`src/rtl/cache_pkg.sv`:
```
// Shared definitions for the 2-way, 64-set cache fill controller.
//   - address field widths (tag / set / word) and metadata bit positions
//   - block geometry and memory latency
//   - controller state encoding
//   - helpers: one-hot set decode and metadata packing
package cache_pkg;

  localparam int TAG_W           = 6;
  localparam int SET_W           = 6;
  localparam int WORD_W          = 3;
  localparam int META_W          = 8;
  localparam int META_LRU        = 7;
  localparam int META_VALID      = 6;
  localparam int NUM_SETS        = 64;
  localparam int WORDS_PER_BLOCK = 8;
  // Cycles from an address issue to its return strobe. The controller
  // counts returns instead of timing them, so only the environment uses it.
  localparam int MEM_LATENCY     = 4;

  typedef enum logic [1:0] {
    IDLE = 2'd0,
    FILL = 2'd1,
    META = 2'd2
  } state_e;

  function automatic logic [NUM_SETS-1:0] set_onehot(input logic [SET_W-1:0] set_idx);
    logic [NUM_SETS-1:0] r_sel;
    r_sel          = '0;
    r_sel[set_idx] = 1'b1;
    return r_sel;
  endfunction

  // Freshly written metadata is always valid and most recently used (lru=0).
  function automatic logic [META_W-1:0] pack_meta(input logic [TAG_W-1:0] tag);
    logic [META_W-1:0] r_meta;
    r_meta              = '0;
    r_meta[TAG_W-1:0]   = tag;
    r_meta[META_VALID]  = 1'b1;
    r_meta[META_LRU]    = 1'b0;
    return r_meta;
  endfunction

endpackage

```
`src/rtl/cache_victim_select.sv`:
```
// Combinational tag compare and replacement choice for one set.
// Ports:
//   i_meta0, i_meta1 : way 0 / way 1 metadata {lru, valid, tag}
//   i_tag            : tag of the current request
//   o_match          : at least one valid way holds i_tag
//   o_hit_way        : matching way (way 0 wins when both match)
//   o_victim_way     : way to refill on a miss
module cache_victim_select
  import cache_pkg::*;
(
  input  logic [META_W-1:0] i_meta0,
  input  logic [META_W-1:0] i_meta1,
  input  logic [TAG_W-1:0]  i_tag,
  output logic              o_match,
  output logic              o_hit_way,
  output logic              o_victim_way
);

  logic w_valid0;
  logic w_valid1;
  logic w_match0;
  logic w_match1;

  assign w_valid0 = i_meta0[META_VALID];
  assign w_valid1 = i_meta1[META_VALID];
  assign w_match0 = w_valid0 && (i_meta0[TAG_W-1:0] == i_tag);
  assign w_match1 = w_valid1 && (i_meta1[TAG_W-1:0] == i_tag);

  assign o_match   = w_match0 || w_match1;
  assign o_hit_way = !w_match0;

  // Invalid ways are filled first (way 0 before way 1). With both valid the
  // way marked lru=1 goes; a tie on the LRU bits falls back to way 0.
  always_comb begin
    o_victim_way = 1'b0;
    if (!w_valid0) begin
      o_victim_way = 1'b0;
    end else if (!w_valid1) begin
      o_victim_way = 1'b1;
    end else begin
      o_victim_way = i_meta1[META_LRU] && !i_meta0[META_LRU];
    end
  end

endmodule

```
`src/rtl/cache_fill_controller.sv`:
```
// Sequencing controller for a 2-way, 64-set cache.
// Hits are resolved in the request cycle; a miss stalls the pipeline while an
// 8-word block streams from pipelined main memory into the victim way, then
// the victim's metadata is written and the held request retries as a hit.
// Ports:
//   i_clk, i_rst        : clock, asynchronous active-high reset
//   i_req_valid/write   : pipeline access request / store flag
//   i_req_addr          : byte address {tag[15:10], set[9:4], offset[3:0]}
//   i_meta_out0/1       : metadata of the enabled set, per way
//   o_set_enable        : one-hot set select for both arrays
//   o_meta_write0/1     : metadata write strobe per way
//   o_meta_din          : metadata to write {lru, valid, tag}
//   o_data_write        : data-array word write strobe
//   o_data_way/word     : data-array way and word index
//   o_data_from_mem     : data write source, 1 = memory, 0 = store data
//   o_mem_en, o_mem_addr: memory read issue and its address
//   i_mem_data_valid    : memory return strobe
//   o_hit, o_stall      : hit indication, pipeline freeze
//   o_state             : current controller state (debug)
//
// Handshake: a request is presented with i_req_valid and held unchanged while
// o_stall is high; it is consumed in the first cycle o_stall is low.
module cache_fill_controller
  import cache_pkg::*;
(
  input  logic                i_clk,
  input  logic                i_rst,
  input  logic                i_req_valid,
  input  logic                i_req_write,
  input  logic [15:0]         i_req_addr,
  input  logic [META_W-1:0]   i_meta_out0,
  input  logic [META_W-1:0]   i_meta_out1,
  output logic [NUM_SETS-1:0] o_set_enable,
  output logic                o_meta_write0,
  output logic                o_meta_write1,
  output logic [META_W-1:0]   o_meta_din,
  output logic                o_data_write,
  output logic                o_data_way,
  output logic [WORD_W-1:0]   o_data_word,
  output logic                o_data_from_mem,
  output logic                o_mem_en,
  output logic [15:0]         o_mem_addr,
  input  logic                i_mem_data_valid,
  output logic                o_hit,
  output logic                o_stall,
  output logic [1:0]          o_state
);

  localparam logic [WORD_W-1:0] LAST_WORD = WORD_W'(WORDS_PER_BLOCK - 1);

  state_e            r_state;
  logic [TAG_W-1:0]  r_tag;
  logic [SET_W-1:0]  r_set;
  logic              r_victim;
  logic [WORD_W-1:0] r_issue_cnt;
  logic              r_issue_done;
  logic [WORD_W-1:0] r_recv_cnt;

  logic [TAG_W-1:0]  w_req_tag;
  logic [SET_W-1:0]  w_req_set;
  logic [WORD_W-1:0] w_req_word;
  logic              w_unused_byte;
  logic              w_match;
  logic              w_hit_way;
  logic              w_victim_way;
  logic              w_miss;
  logic              w_issue;

  assign w_req_tag     = i_req_addr[15:10];
  assign w_req_set     = i_req_addr[9:4];
  assign w_req_word    = i_req_addr[3:1];
  assign w_unused_byte = i_req_addr[0];

  cache_victim_select u_victim_select (
    .i_meta0      (i_meta_out0),
    .i_meta1      (i_meta_out1),
    .i_tag        (w_req_tag),
    .o_match      (w_match),
    .o_hit_way    (w_hit_way),
    .o_victim_way (w_victim_way)
  );

  assign w_miss  = (r_state == IDLE) && i_req_valid && !w_match;
  // Issue runs ahead of the returns; the done flag stops it after 8 addresses
  // because the 3-bit counter wraps back to 0 on the last one.
  assign w_issue = (r_state == FILL) && !r_issue_done;

  assign o_state = r_state;

  // Kept apart from the other decode: the metadata array answers the set
  // select combinationally, so mixing it with the hit logic would form a loop.
  assign o_set_enable = i_rst ? '0 :
                        (r_state == IDLE) ? set_onehot(w_req_set) : set_onehot(r_set);

  always_ff @(posedge i_clk or posedge i_rst) begin
    if (i_rst) begin
      r_state      <= IDLE;
      r_tag        <= '0;
      r_set        <= '0;
      r_victim     <= 1'b0;
      r_issue_cnt  <= '0;
      r_issue_done <= 1'b0;
      r_recv_cnt   <= '0;
    end else begin
      case (r_state)
        IDLE: begin
          if (w_miss) begin
            r_tag        <= w_req_tag;
            r_set        <= w_req_set;
            r_victim     <= w_victim_way;
            r_issue_cnt  <= '0;
            r_issue_done <= 1'b0;
            r_recv_cnt   <= '0;
            r_state      <= FILL;
          end
        end
        FILL: begin
          if (w_issue) begin
            r_issue_cnt <= r_issue_cnt + 1'b1;
            if (r_issue_cnt == LAST_WORD) begin
              r_issue_done <= 1'b1;
            end
          end
          if (i_mem_data_valid) begin
            r_recv_cnt <= r_recv_cnt + 1'b1;
            if (r_recv_cnt == LAST_WORD) begin
              r_state <= META;
            end
          end
        end
        META: begin
          r_state <= IDLE;
        end
        default: begin
          r_state <= IDLE;
        end
      endcase
    end
  end

  always_comb begin
    o_meta_write0   = 1'b0;
    o_meta_write1   = 1'b0;
    o_meta_din      = '0;
    o_data_write    = 1'b0;
    o_data_way      = 1'b0;
    o_data_word     = '0;
    o_data_from_mem = 1'b0;
    o_mem_en        = 1'b0;
    o_mem_addr      = '0;
    o_hit           = 1'b0;
    o_stall         = 1'b0;
    if (!i_rst) begin
      case (r_state)
        IDLE: begin
          if (i_req_valid) begin
            if (w_match) begin
              // The array itself clears this way's LRU bit and sets the other's.
              o_hit         = 1'b1;
              o_data_way    = w_hit_way;
              o_data_word   = w_req_word;
              o_meta_write0 = !w_hit_way;
              o_meta_write1 = w_hit_way;
              o_meta_din    = pack_meta(w_req_tag);
              o_data_write  = i_req_write;
            end else begin
              o_stall = 1'b1;
            end
          end
        end
        FILL: begin
          o_stall  = 1'b1;
          o_mem_en = w_issue;
          if (w_issue) begin
            o_mem_addr = {r_tag, r_set, r_issue_cnt, 1'b0};
          end
          if (i_mem_data_valid) begin
            o_data_write    = 1'b1;
            o_data_from_mem = 1'b1;
            o_data_way      = r_victim;
            o_data_word     = r_recv_cnt;
          end
        end
        META: begin
          o_stall       = 1'b1;
          o_meta_write0 = !r_victim;
          o_meta_write1 = r_victim;
          o_meta_din    = pack_meta(r_tag);
        end
        default: begin
          o_stall = 1'b0;
        end
      endcase
    end
  end

endmodule
```
`config.mk`:
```
export PLATFORM = asap7
export DESIGN_NAME = cache_fill_controller
export DESIGN_NICKNAME = d
export VERILOG_FILES = /design/src/rtl/cache_pkg.sv /design/src/rtl/cache_victim_select.sv /design/src/rtl/cache_fill_controller.sv
export SDC_FILE = /design/constraint.sdc
export NUM_CORES = 1
export LEC_CHECK = 0
export BUFFER_PORTS_ARGS = -buffer_cell BUFx2_ASAP7_75t_R
export CORE_MARGIN = 1
export CORE_UTILIZATION = 46
export CORNER = TC
export DETAILED_ROUTE_END_ITERATION = 7
export PLACE_DENSITY = 0.79
export SLEW_MARGIN = 10
export SYNTH_ARGS = -nofsm -noshare
export SYNTH_HDL_FRONTEND = slang
export SYNTH_SLANG_ARGS = --single-unit
```
`constraint.sdc`:
```
# times in ps, capacitances in fF
create_clock -name i_clk -period 280 [get_ports i_clk]
set_clock_uncertainty 20 [all_clocks]
set_input_delay 56 -clock i_clk [delete_from_list [all_inputs] [get_ports i_clk]]
set_output_delay 56 -clock i_clk [all_outputs]
set_load 2 [all_outputs]
```
==> qor.txt, run 1 <==
OUTCOME
---------------------------------------------------------------------------------
Outcome ............................................................ complete, but fails checks
Failing checks ..................................................... negative setup slack

CLOCKING
---------------------------------------------------------------------------------
H-tree Lvls ........................................................            1
TritonCTS Buffers ..................................................            3
CTS max path bufs ..................................................            2
Clock insertion delay at the later pin of the skew report ..........        51 ps
Clock slew seen by the registers of the worst setup and hold paths .        45 ps
Root buffer cell ...................................................        BUFx2
Clock tree from TritonCTS ..........................................         done
Clock sink count ...................................................           22

FLOORPLANNING
---------------------------------------------------------------------------------
Effective utilization at floorplan .................................        46.5%
Core Box Area ......................................................     95.0 um2
# rows .............................................................           36
Top Ports ..........................................................          138
Total die area .....................................................      139 um2
Die extent in y ....................................................      11.8 um
Die Wd .............................................................      11.8 um

WORST SETUP PATH
---------------------------------------------------------------------------------
Worst Setup End Kind ...............................................   output pin
Element type at the critical path start ............................    flip-flop
Data arrival at the endpoint of the critical path ..................       311 ps
Worst Setup SP .....................................................   o_state[0]
Crit Path Max Fanout ...............................................            6
CP Data Required Time ..............................................       204 ps
Critical path type ................................................. flip-flop to output pin
Source of the worst register-to-register timing path ...............   o_state[0]

JOB
---------------------------------------------------------------------------------
Number of max-cap violations .......................................            0

LAYOUT
---------------------------------------------------------------------------------
N_diodes ...........................................................            0
NumNets Final ......................................................          652
Area occupied by registers .........................................     8.34 um2
Number of fill cells ...............................................          394
Non-filler cells, final ............................................          686
Area Overhead vs Synth .............................................        66.2%
Share of layout cells above drive strength 1 .......................        65.1%
Area occupied by multi-input gates .................................     33.9 um2
Final instance area ................................................     73.5 um2

ROUTE
---------------------------------------------------------------------------------
Final WL ...........................................................      1570 um
WL per Instance ....................................................      2.29 um
Number of nets with antenna violations after routing ...............            0
Remaining design rule violation count ..............................            0
Pre-Repair DR Iteration Count ......................................            4
Violation count after the first detailed-routing iteration .........          119
Post-detailed-route via-to-cell ratio ..............................         7.14
Number of vias in the routed layout ................................        4,901

GLOBAL ROUTE
---------------------------------------------------------------------------------
Global-route wire length before repair .............................      2260 um
Maximum number of pins on one net before global-route repair .......           26
Total grt overflow .................................................            0
Total Routing Usage GR .............................................        12.5%
Via count of the first global-routing pass .........................        4,501

YOSYS
---------------------------------------------------------------------------------
Fraction of the yosys area taken by sequential cells ...............        18.9%
Synthesized-area fraction occupied by ao, oa, aoi and oai cells ....        30.4%
Post-synthesis adder-cell area fraction ............................           0%
Most frequently used flop master after synthesis ...................  DFFASRHQNx1
Xor and xnor area share after synthesis ............................        5.08%
Post-synth top area cell ...........................................  DFFASRHQNx1
Cells taking the most area after synthesis ......................... DFFASRHQNx1 (19%), AND2x2 (14%), AO32x1 (8.4%), AND3x1 (5.9%), AO22x1 (5.9%)
Flip-flop and latch count after synthesis ..........................           22
Synthesized area per cell ..........................................    0.113 um2
Total of warnings raised by yosys ..................................            1
Most instantiated cells after synthesis ............................ AND2x2 (70), INVx1 (35), AO32x1 (32), AND3x1 (30), BUFx2 (25)
Number of cells produced by synthesis ..............................          391
Synth cell types ...................................................           32
Netlist Area Pre-Place .............................................     44.2 um2
Asr flop ratio synth ...............................................         100%
Most common cell in the netlist ....................................       AND2x2
Simple-gate area share of the yosys netlist ........................        34.9%
Combinational family with the most area after synthesis ............ simple AND/OR/NAND/NOR gates
Yosys top cell area share ..........................................        18.9%

POWER AND IR DROP
---------------------------------------------------------------------------------
Leakage power total ................................................      91.6 nW
PwrDens ............................................................ 15,700 nW/um2
Maximum ir drop on the vdd rail ....................................      5180 uV
Total design power .................................................    0.00115 W

PLACE
---------------------------------------------------------------------------------
Hpwl dp ............................................................      1080 um
Cell area after placement ..........................................     62.9 um2
Number of input and output port buffers inserted ...................          134
Dpl cells ..........................................................          659
Routability cong. ..................................................        0.591

STA
---------------------------------------------------------------------------------
Setup TNS ..........................................................     -9696 ps
Final Hold Slack ...................................................      4.84 ps
Number of setup violations in the final report .....................          121
Worst slew slack as a fraction of its limit ........................        81.3%
Total count of hold-check failures in the final report .............            0
Final slew viol count ..............................................            0
Max frequency ......................................................     2.59 GHz
Tightest Pin Transition ............................................      59.9 ps
Final critical-path share of the clock period ......................         138%
Setup WS post-layout ...............................................      -107 ps
Final min period ...................................................       387 ps
Setup repair after global routing missed its margin ................         true

MIN PATH
---------------------------------------------------------------------------------
Worst hold path class .............................................. input port to asynchronous set/reset pin

-- sequential cells by signal (all words and copies together), names as in the netlist --
signal and count:
o_state 2, r_issue_cnt 3, r_issue_done 1, r_recv_cnt 3, r_set 6, r_tag 6
r_victim 1
-- per-layer routing --
layer | up-vias | global-route usage, % | routed length (um)
M7 | - | 0 | 0
M6 | 0 | 0 | 0
M5 | 2 | 3.73 | 67
M4 | 86 | 5.26 | 236
M3 | 519 | 27.2 | 798
M2 | 2480 | 24.7 | 465
M1 | 1814 | - | -
-- path summary, 6_finish.rpt --
| kind | end | slack (ps) | cells past startpoint |
|---|---|---|---|
| min reg2reg | r_recv_cnt[1] | 47 | 1 |
| min | r_recv_cnt[2] | 5 | 3 |
| max in group asynchronous | r_tag[2] | 150 | 5 |
| min in group i_clk | r_victim | 8 | 4 |
| max reg2reg | r_set[5] | -37 | 9 |
| max | o_mem_addr[1] | -107 | 7 |
-- layout by cell type (no fill, tap or decap), types with 2 or more instances in the layout --
cell type,n
OAI22x1,18
BUFx6f,97
NAND2x2,3
AND2x2,63
AO22x1,13
AND3x4,9
INVx4,2
AO22x2,16
AND2x4,7
XNOR2x2,14
AND3x1,17
AND3x2,4
OR2x2,4
TIELOx1,2
DFFASRHQNx1,22
NOR2x1,8
OR3x2,2
OR4x1,4
AND4x2,2
AO21x1,4
AND4x1,5
BUFx3,94
INVx3,2
NAND2x1,13
INVx2,7
OAI21x1,5
OR3x1,17
INVx1,26
BUFx12f,3
AO32x1,32
NOR2x2,16
OA21x2,13
AOI21x1,5
TIEHIx1,22
BUFx2,38
-- timing repair --
action | 4_1_cts | 5_1_grt
setup endpoints to repair | 114 | 119
pin swaps | 76 | 29
gates cloned | 2 | 1
setup buffers | 13 | 8
gates resized for setup | 193 | 45
hold buffers | 0 | 0
-- cell type report --
| type | count | share of cell area [%] |
|---|---|---|
| Multi-Input combinational cell | 296 | 46.1 |
| Tie cell | 24 | 1.43 |
| Clock buffer | 3 | 0.298 |
| Sequential cell | 22 | 11.4 |
| Clock inverter | 1 | 0.0992 |
| Timing Repair inverter | 1 | 0.0992 |
| Inverter | 37 | 2.64 |
| Tap cell | 72 | 2.86 |
| Timing Repair Buffer | 230 | 35.1 |
-- worst max-delay path: stages (launching register included) --
cell and delay [ps]:
DFFASRHQNx1 77, BUFx3 30, BUFx6f 18, OR3x1 33
OR2x2 35, BUFx6f 29, NOR2x2 13, BUFx6f 18
-- kinds of logic after synthesis --
group,Yosys count
AOI/OAI and AO/OA,108
xor gates and xnor gates,14
buffers and inverters,71
DFF,22
other,2
and+or+nand+nor,174
-- metrics by stage --
step           utilization, %  setup WS, ps
6_report                 77.3          -107
3_3_place_gp             66.2         -58.3
3_5_place_dp             66.2         -60.6
5_1_grt                  77.3          -117
4_1_cts                  74.3         -95.5
2_1_floorplan               -         -30.6
-- power by group --
| part | switching (W) | total, W | internal [W] |
|---|---|---|---|
| clock network | 0.0000317 | 0.0000444 | 0.0000127 |
| registers | 0.0000651 | 0.000223 | 0.000158 |
| logic | 0.000421 | 0.000884 | 0.000464 |
| total | 0.000517 | 0.00115 | 0.000634 |
(Power assumes the default switching activity.)
==> run 2, diff against run 1 <==
CORE_ASPECT_RATIO = 1.25   (was default)
CTS_CLUSTER_SIZE = 16   (was default)
==> qor.txt, run 2 (synthesis gave the netlist of run 1 again) <==
POWER AND IR DROP
---------------------------------------------------------------------------------
Power share of the sequential group ................................        20.9%
Maximum ir drop on the vdd rail ....................................      5780 uV
Part of the total power dissipated in the clock network ............         4.8%
Total design power .................................................    0.00110 W
Net switching power ................................................   0.000501 W
Total internal power ...............................................   0.000599 W
Share of power burned in combinational logic .......................        74.3%
PwrDens ............................................................ 15,500 nW/um2
Leakage power total ................................................      84.7 nW
Switching Fraction .................................................        45.5%

STA
---------------------------------------------------------------------------------
Total count of hold-check failures in the final report .............            0
Final min period ...................................................       374 ps
Setup TNS ..........................................................     -8806 ps
Number of setup violations in the final report .....................          118
Tightest Pin Transition ............................................      63.1 ps
Final critical-path share of the clock period ......................         133%
Setup WS post-layout ...............................................     -93.6 ps
Final Hold Slack ...................................................      7.07 ps
Setup repair after global routing missed its margin ................         true
Max frequency ......................................................     2.68 GHz
Worst slew slack as a fraction of its limit ........................        80.3%
Final slew viol count ..............................................            0

LAYOUT
---------------------------------------------------------------------------------
Commonest non-fill, non-tap cell in the layout .....................       BUFx6f
Final standard cell utilization of the core ........................        75.7%
N_diodes ...........................................................            0
NumNets Final ......................................................          636
Largest registers in the final layout .............................. r_set x6, r_tag x6
Non-filler cells, final ............................................          678
Share of layout cells above drive strength 1 .......................        64.7%
Number of fill cells ...............................................          457
Leading cell types in the layout, fill and taps excluded ........... BUFx6f (78), BUFx3 (76), AND2x2 (67)
Area Overhead vs Synth .............................................        60.9%

PLACE
---------------------------------------------------------------------------------
Dpl cells ..........................................................          662
Hpwl dp ............................................................      1020 um
Number of input and output port buffers inserted ...................          134
Routability cong. ..................................................        0.624

ROUTE
---------------------------------------------------------------------------------
Number of nets with antenna violations after routing ...............            0
Final WL ...........................................................      1360 um
Violation count after the first detailed-routing iteration .........          166
M2 Routed Length ...................................................       412 um
DR WL M3 ...........................................................       694 um
Sum of M4 wire segment lengths after detailed routing ..............       204 um
Number of vias in the routed layout ................................        4,590
Post-detailed-route via-to-cell ratio ..............................         6.77
WL per Instance ....................................................      2.00 um
Remaining design rule violation count ..............................            0
Pre-Repair DR Iteration Count ......................................            4

OUTCOME
---------------------------------------------------------------------------------
Failing checks ..................................................... negative setup slack
Outcome ............................................................ complete, but fails checks

FLOORPLANNING
---------------------------------------------------------------------------------
# rows .............................................................           40
Top Ports ..........................................................          138
Die Wd .............................................................      10.8 um
Die extent in y ....................................................      13.0 um
Effective utilization at floorplan .................................        47.1%
Total die area .....................................................      140 um2
Core Box Area ......................................................     93.9 um2

CLOCKING
---------------------------------------------------------------------------------
Clock insertion delay at the later pin of the skew report ..........        55 ps
Clock sink count ...................................................           22
Clock slew seen by the registers of the worst setup and hold paths .        27 ps
TritonCTS Buffers ..................................................            3
H-tree Lvls ........................................................            1
Root buffer cell ...................................................        BUFx4
Clock tree from TritonCTS ..........................................         done
CTS max path bufs ..................................................            2

GLOBAL ROUTE
---------------------------------------------------------------------------------
Total Routing Usage GR .............................................        11.2%
Maximum number of pins on one net before global-route repair .......           75
Total grt overflow .................................................            0
Global-route wire length before repair .............................      2030 um
Via count of the first global-routing pass .........................        4,261

WORST SETUP PATH
---------------------------------------------------------------------------------
Data arrival at the endpoint of the critical path ..................       298 ps
Element type at the critical path start ............................    flip-flop
Slowest-stage cell, CP .............................................  DFFASRHQNx1
Crit Path Max Fanout ...............................................            7
Cell repeated most along the worst path ............................       BUFx6f
CP Data Required Time ..............................................       204 ps
Largest stage delay, worst path ....................................        74 ps
Worst Setup End Kind ...............................................   output pin
Critical path type ................................................. flip-flop to output pin
Ordered cell list for the critical path ............................ AND2x4 -> BUFx6f -> NAND2x2 -> OR3x2 -> BUFx6f -> OAI22x1 -> BUFx3
Minimum setup slack among reg-to-reg paths .........................       -36 ps

JOB
---------------------------------------------------------------------------------
Number of max-cap violations .......................................            0

MIN PATH
---------------------------------------------------------------------------------
Worst hold path class .............................................. input port to flip-flop

==> run 2: cell types whose count changed in the layout (fill, tap and decap cells not counted), sizes merged <==
cell / change
BUF: -16
==> run 2: power by group through the flow <==
stage          combinational, W  sequential (W)   clock, W
2_1_floorplan          0.000525        0.000205          0
3_3_place_gp           0.000653        0.000225          0
3_5_place_dp           0.000660        0.000227          0
4_1_cts                0.000707        0.000224  0.0000523
5_1_grt                0.000844        0.000234  0.0000550
6_report               0.000817        0.000229  0.0000531
==> run 2: layer usage <==
layer | up-vias | part of all wire, % | track usage (%)
M2 | 2312 | 30 | 22.3
M4 | 66 | 15 | 5.61
M3 | 430 | 51 | 23.6
M1 | 1782 | - | -
M5 | 0 | 3.4 | 3.02
M7 | - | 0 | 0
M6 | 0 | 0 | 0
==> run 2: worst max-delay path: cells and delay by family (launching register included) <==
kind,cells,cell delay (ps)
buffers and inverters,3,70
AOI/OAI and AO/OA,1,12
and+or+nand+nor,3,86
DFF,1,74
==> run 2: through the flow <==
stage / instance area [um2] / setup slack, ps
6_report: 71.1 / -93.6
5_1_grt: 71.1 / -102
4_1_cts: 66.5 / -90.8
3_5_place_dp: 62.7 / -61.4
3_3_place_gp: 62.7 / -60.6
2_1_floorplan: 47.4 / -30.6
==> run 2: path summary, 6_finish.rpt <==
path	start	endpoint	cells after the start
setup / recovery	o_state[1]	o_meta_write1	7
hold / removal	i_meta_out0[7]	r_victim	4
setup reg to reg	o_state[1]	r_tag[2]	9
hold reg to reg	r_recv_cnt[1]	r_recv_cnt[1]	1
max in group asynchronous	i_rst	r_set[3]	4
min in group asynchronous	i_rst	r_recv_cnt[0]	3
==> run 2: layout make-up <==
cell class	count	area (um2)	share of cell area (%)
multi-input combinational	296	33.7	47.3
timing repair buffer	214	23.4	32.9
sequential	22	8.34	11.7
tap	80	2.33	3.28
inverter	37	1.91	2.69
tie	24	1.05	1.48
clock buffer	3	0.306	0.431
clock inverter	1	0.0729	0.103
timing repair inverter	1	0.0729	0.103
==> run 2: repair_timing <==
item,CTS,global route
endpoints found under the hold margin,3,0
endpoints found under the setup margin,113,118
setup buffers,3,6
gates cloned,2,1
pin swaps,30,12
resized for setup,102,96
hold buffers,1,0
==> run 3, diff against run 2 <==
ABC_AREA = 1   (was default)
CORE_UTILIZATION = 47   (was 46)
PLACE_DENSITY = 0.86   (was 0.79)
==> qor.txt, run 3 <==
GLOBAL ROUTE
---------------------------------------------------------------------------------
M4 usage ...........................................................        4.02%
Maximum number of pins on one net before global-route repair .......           76
M2 Use GR ..........................................................        23.6%
Global-route wire length before repair .............................      2370 um
Total grt overflow .................................................            0
Total Routing Usage GR .............................................        12.5%
Global routing M3 resource utilization .............................        29.2%
Via count of the first global-routing pass .........................        4,708
GR peak layer ......................................................           M3

WORST SETUP PATH
---------------------------------------------------------------------------------
Data arrival at the endpoint of the critical path ..................       304 ps
Crit Path Max Fanout ...............................................            5
Critical path type ................................................. flip-flop to output pin
Element type at the critical path start ............................    flip-flop
CP Data Required Time ..............................................       204 ps
Number of cell instances on the worst register-to-register path ....           11
Worst Setup End Kind ...............................................   output pin

YOSYS
---------------------------------------------------------------------------------
Synthesized area per cell ..........................................    0.109 um2
Cells taking the most area after synthesis ......................... DFFASRHQNx1 (18%), AND2x2 (13%), AND3x1 (13%), AO32x1 (8.5%), AO21x1 (8.3%)
Post-synth top area cell ...........................................  DFFASRHQNx1
Number of cells produced by synthesis ..............................          427
Flip-flop and latch count after synthesis ..........................           22
Most common cell in the netlist ....................................       AND2x2
Asr flop ratio synth ...............................................         100%
Fraction of the yosys area taken by sequential cells ...............        17.9%
Most instantiated cells after synthesis ............................ AND2x2 (70), AND3x1 (67), AO21x1 (44), NOR2x1 (38), AO32x1 (34)
Netlist Area Pre-Place .............................................     46.6 um2
Total of warnings raised by yosys ..................................            1
Most frequently used flop master after synthesis ...................  DFFASRHQNx1
Synth cell types ...................................................           30
Yosys top cell area share ..........................................        17.9%

PLACE
---------------------------------------------------------------------------------
Routability cong. ..................................................        0.623
Number of input and output port buffers inserted ...................          134
Hpwl dp ............................................................      1120 um
Cell area after placement ..........................................     64.4 um2

CLOCKING
---------------------------------------------------------------------------------
Root buffer cell ...................................................        BUFx4
Clock slew seen by the registers of the worst setup and hold paths .        23 ps
TritonCTS Buffers ..................................................            3
Clock insertion delay at the later pin of the skew report ..........        53 ps
CTS max path bufs ..................................................            2
H-tree Lvls ........................................................            1
Clock tree from TritonCTS ..........................................         done
Clock sink count ...................................................           22

STA
---------------------------------------------------------------------------------
Total count of hold-check failures in the final report .............            0
Setup repair after global routing missed its margin ................         true
Setup WS post-layout ...............................................      -100 ps
Max frequency ......................................................     2.63 GHz
Final slew viol count ..............................................            0
Number of setup violations in the final report .....................          113
Final critical-path share of the clock period ......................         136%
Tightest Pin Transition ............................................       111 ps
Final min period ...................................................       380 ps
Worst slew slack as a fraction of its limit ........................        65.3%

OUTCOME
---------------------------------------------------------------------------------
Outcome ............................................................ complete, but fails checks
Failing checks ..................................................... negative setup slack

POWER AND IR DROP
---------------------------------------------------------------------------------
PwrDens ............................................................ 13,100 nW/um2
Maximum ir drop on the vdd rail ....................................      4820 uV
Leakage power total ................................................      86.9 nW

ROUTE
---------------------------------------------------------------------------------
Number of vias in the routed layout ................................        5,246
Violation count after the first detailed-routing iteration .........          246
WL per Instance ....................................................      2.28 um
Pre-Repair DR Iteration Count ......................................            4
Final WL ...........................................................      1670 um
Remaining design rule violation count ..............................            0
Post-detailed-route via-to-cell ratio ..............................         7.16
Number of nets with antenna violations after routing ...............            0

LAYOUT
---------------------------------------------------------------------------------
Final standard cell utilization of the core ........................        75.3%
Final instance area ................................................     72.1 um2
Commonest non-fill, non-tap cell in the layout .....................        BUFx3
Area Overhead vs Synth .............................................        54.7%
Number of fill cells ...............................................          428
NumNets Final ......................................................          692
Leading cell types in the layout, fill and taps excluded ........... BUFx3 (95), BUFx2 (75), AND2x2 (65)
Area occupied by multi-input gates .................................     36.0 um2
Largest registers in the final layout .............................. r_set x6, r_tag x6
Share of layout cells above drive strength 1 .......................        59.7%
N_diodes ...........................................................            0
Area occupied by registers .........................................     8.34 um2

MIN PATH
---------------------------------------------------------------------------------
Hold path depth ....................................................            2
Worst hold path class .............................................. input port to flip-flop

FLOORPLANNING
---------------------------------------------------------------------------------
Effective utilization at floorplan .................................        48.7%
Top Ports ..........................................................          138
Total die area .....................................................      143 um2
Die extent in y ....................................................      13.1 um
Die Wd .............................................................      10.9 um
# rows .............................................................           40
Core Box Area ......................................................     95.6 um2

JOB
---------------------------------------------------------------------------------
Number of max-cap violations .......................................            0

run 3: changes by cell type in the layout (fill, tap and decap cells not counted), sizes merged, moves of 8 or more:
cell | previous run | this run
AO22 | 29 | 6
XOR2 | 0 | 10
OR3 | 19 | 4
AND3 | 30 | 68
OA21 | 13 | 5
NOR2 | 24 | 43
BUF | 217 | 228
AO21 | 4 | 53
OAI22 | 18 | 3
run 3: layout make-up:
type,count,area share (%)
Multi-Input combinational cell,341,50.0
Inverter,37,2.85
Tie cell,24,1.46
Timing Repair Buffer,225,30.4
Sequential cell,22,11.6
Timing Repair inverter,1,0.121
Tap cell,80,3.24
Clock buffer,3,0.425
run 3: final timing paths:
check	from	to	slack, ps
min in group asynchronous	i_rst	r_recv_cnt[0]	9
hold / removal	i_mem_data_valid	o_state[1]	2
max in group asynchronous	i_rst	r_set[5]	191
setup reg to reg	o_state[0]	r_recv_cnt[0]	-39
setup / recovery	o_state[0]	o_meta_din[1]	-100
hold reg to reg	r_recv_cnt[0]	r_recv_cnt[0]	51
run 3: cells by family (layout without fill, tap and decap cells):
kind of cell	Yosys count	after routing	share of synthesized area [%]
AO/OA/AOI/OAI	112	112	25.2
AND/OR/NAND/NOR	209	210	41.4
other	2	24	0.188
XOR/XNOR	19	19	6.54
buffers and inverters	63	266	8.73
flip-flops	22	22	17.9
run 3: power by group:
part | leakage, nW | switching [W] | internal, W
Sequential | 3.84 | 0.0000565 | 0.000154
Clock | 0.358 | 0.0000283 | 0.0000196
Combinational | 82.7 | 0.000352 | 0.000333
run 3: repair_timing:
| action | in CTS | in global routing |
|---|---|---|
| hold buffers | 0 | 0 |
| pin swaps | 21 | 12 |
| endpoints found under the setup margin | 115 | 120 |
| resized for setup | 112 | 46 |
| hold endpoints to repair | 0 | 0 |
| gates cloned | 2 | 3 |
| setup buffers | 11 | 13 |
run 3: per-stage QoR:
| step | setup TNS, ps | hold slack (ps) | cells | power (W) | setup WS [ps] |
|---|---|---|---|---|---|
| 2_1_floorplan | -794 | 39.0 | 449 | 0.000624 | -41.7 |
| 5_1_grt | -9302 | 0.926 | 733 | 0.000964 | -106 |
| 3_5_place_dp | -3776 | 43.4 | 706 | 0.000770 | -73.6 |
| 3_3_place_gp | -3421 | 42.4 | 706 | 0.000757 | -66.3 |
| 6_report | -8745 | 2.00 | 733 | 0.000943 | -100 |
| 4_1_cts | -8100 | 1.35 | 721 | 0.000876 | -93.8 |
run 3: routing by layer:
metal | wire length, um | part of all wire, % | up-vias
M1 | - | - | 1914
M2 | 460 | 28 | 2638
M3 | 910 | 55 | 589
M4 | 222 | 13 | 103
M5 | 74 | 4.4 | 2
M6 | 1 | 0.060 | 0
M7 | 0 | 0 | -
run 3: worst max-delay path, cell delays in order (launching register included):
cell         delay, ps
DFFASRHQNx1         72
NAND2x2             14
BUFx6f              23
NOR2x2              15
INVx2                9
OR3x1               30
BUFx6f              25
BUFx6f              21
OAI22x1             13
BUFx3               24
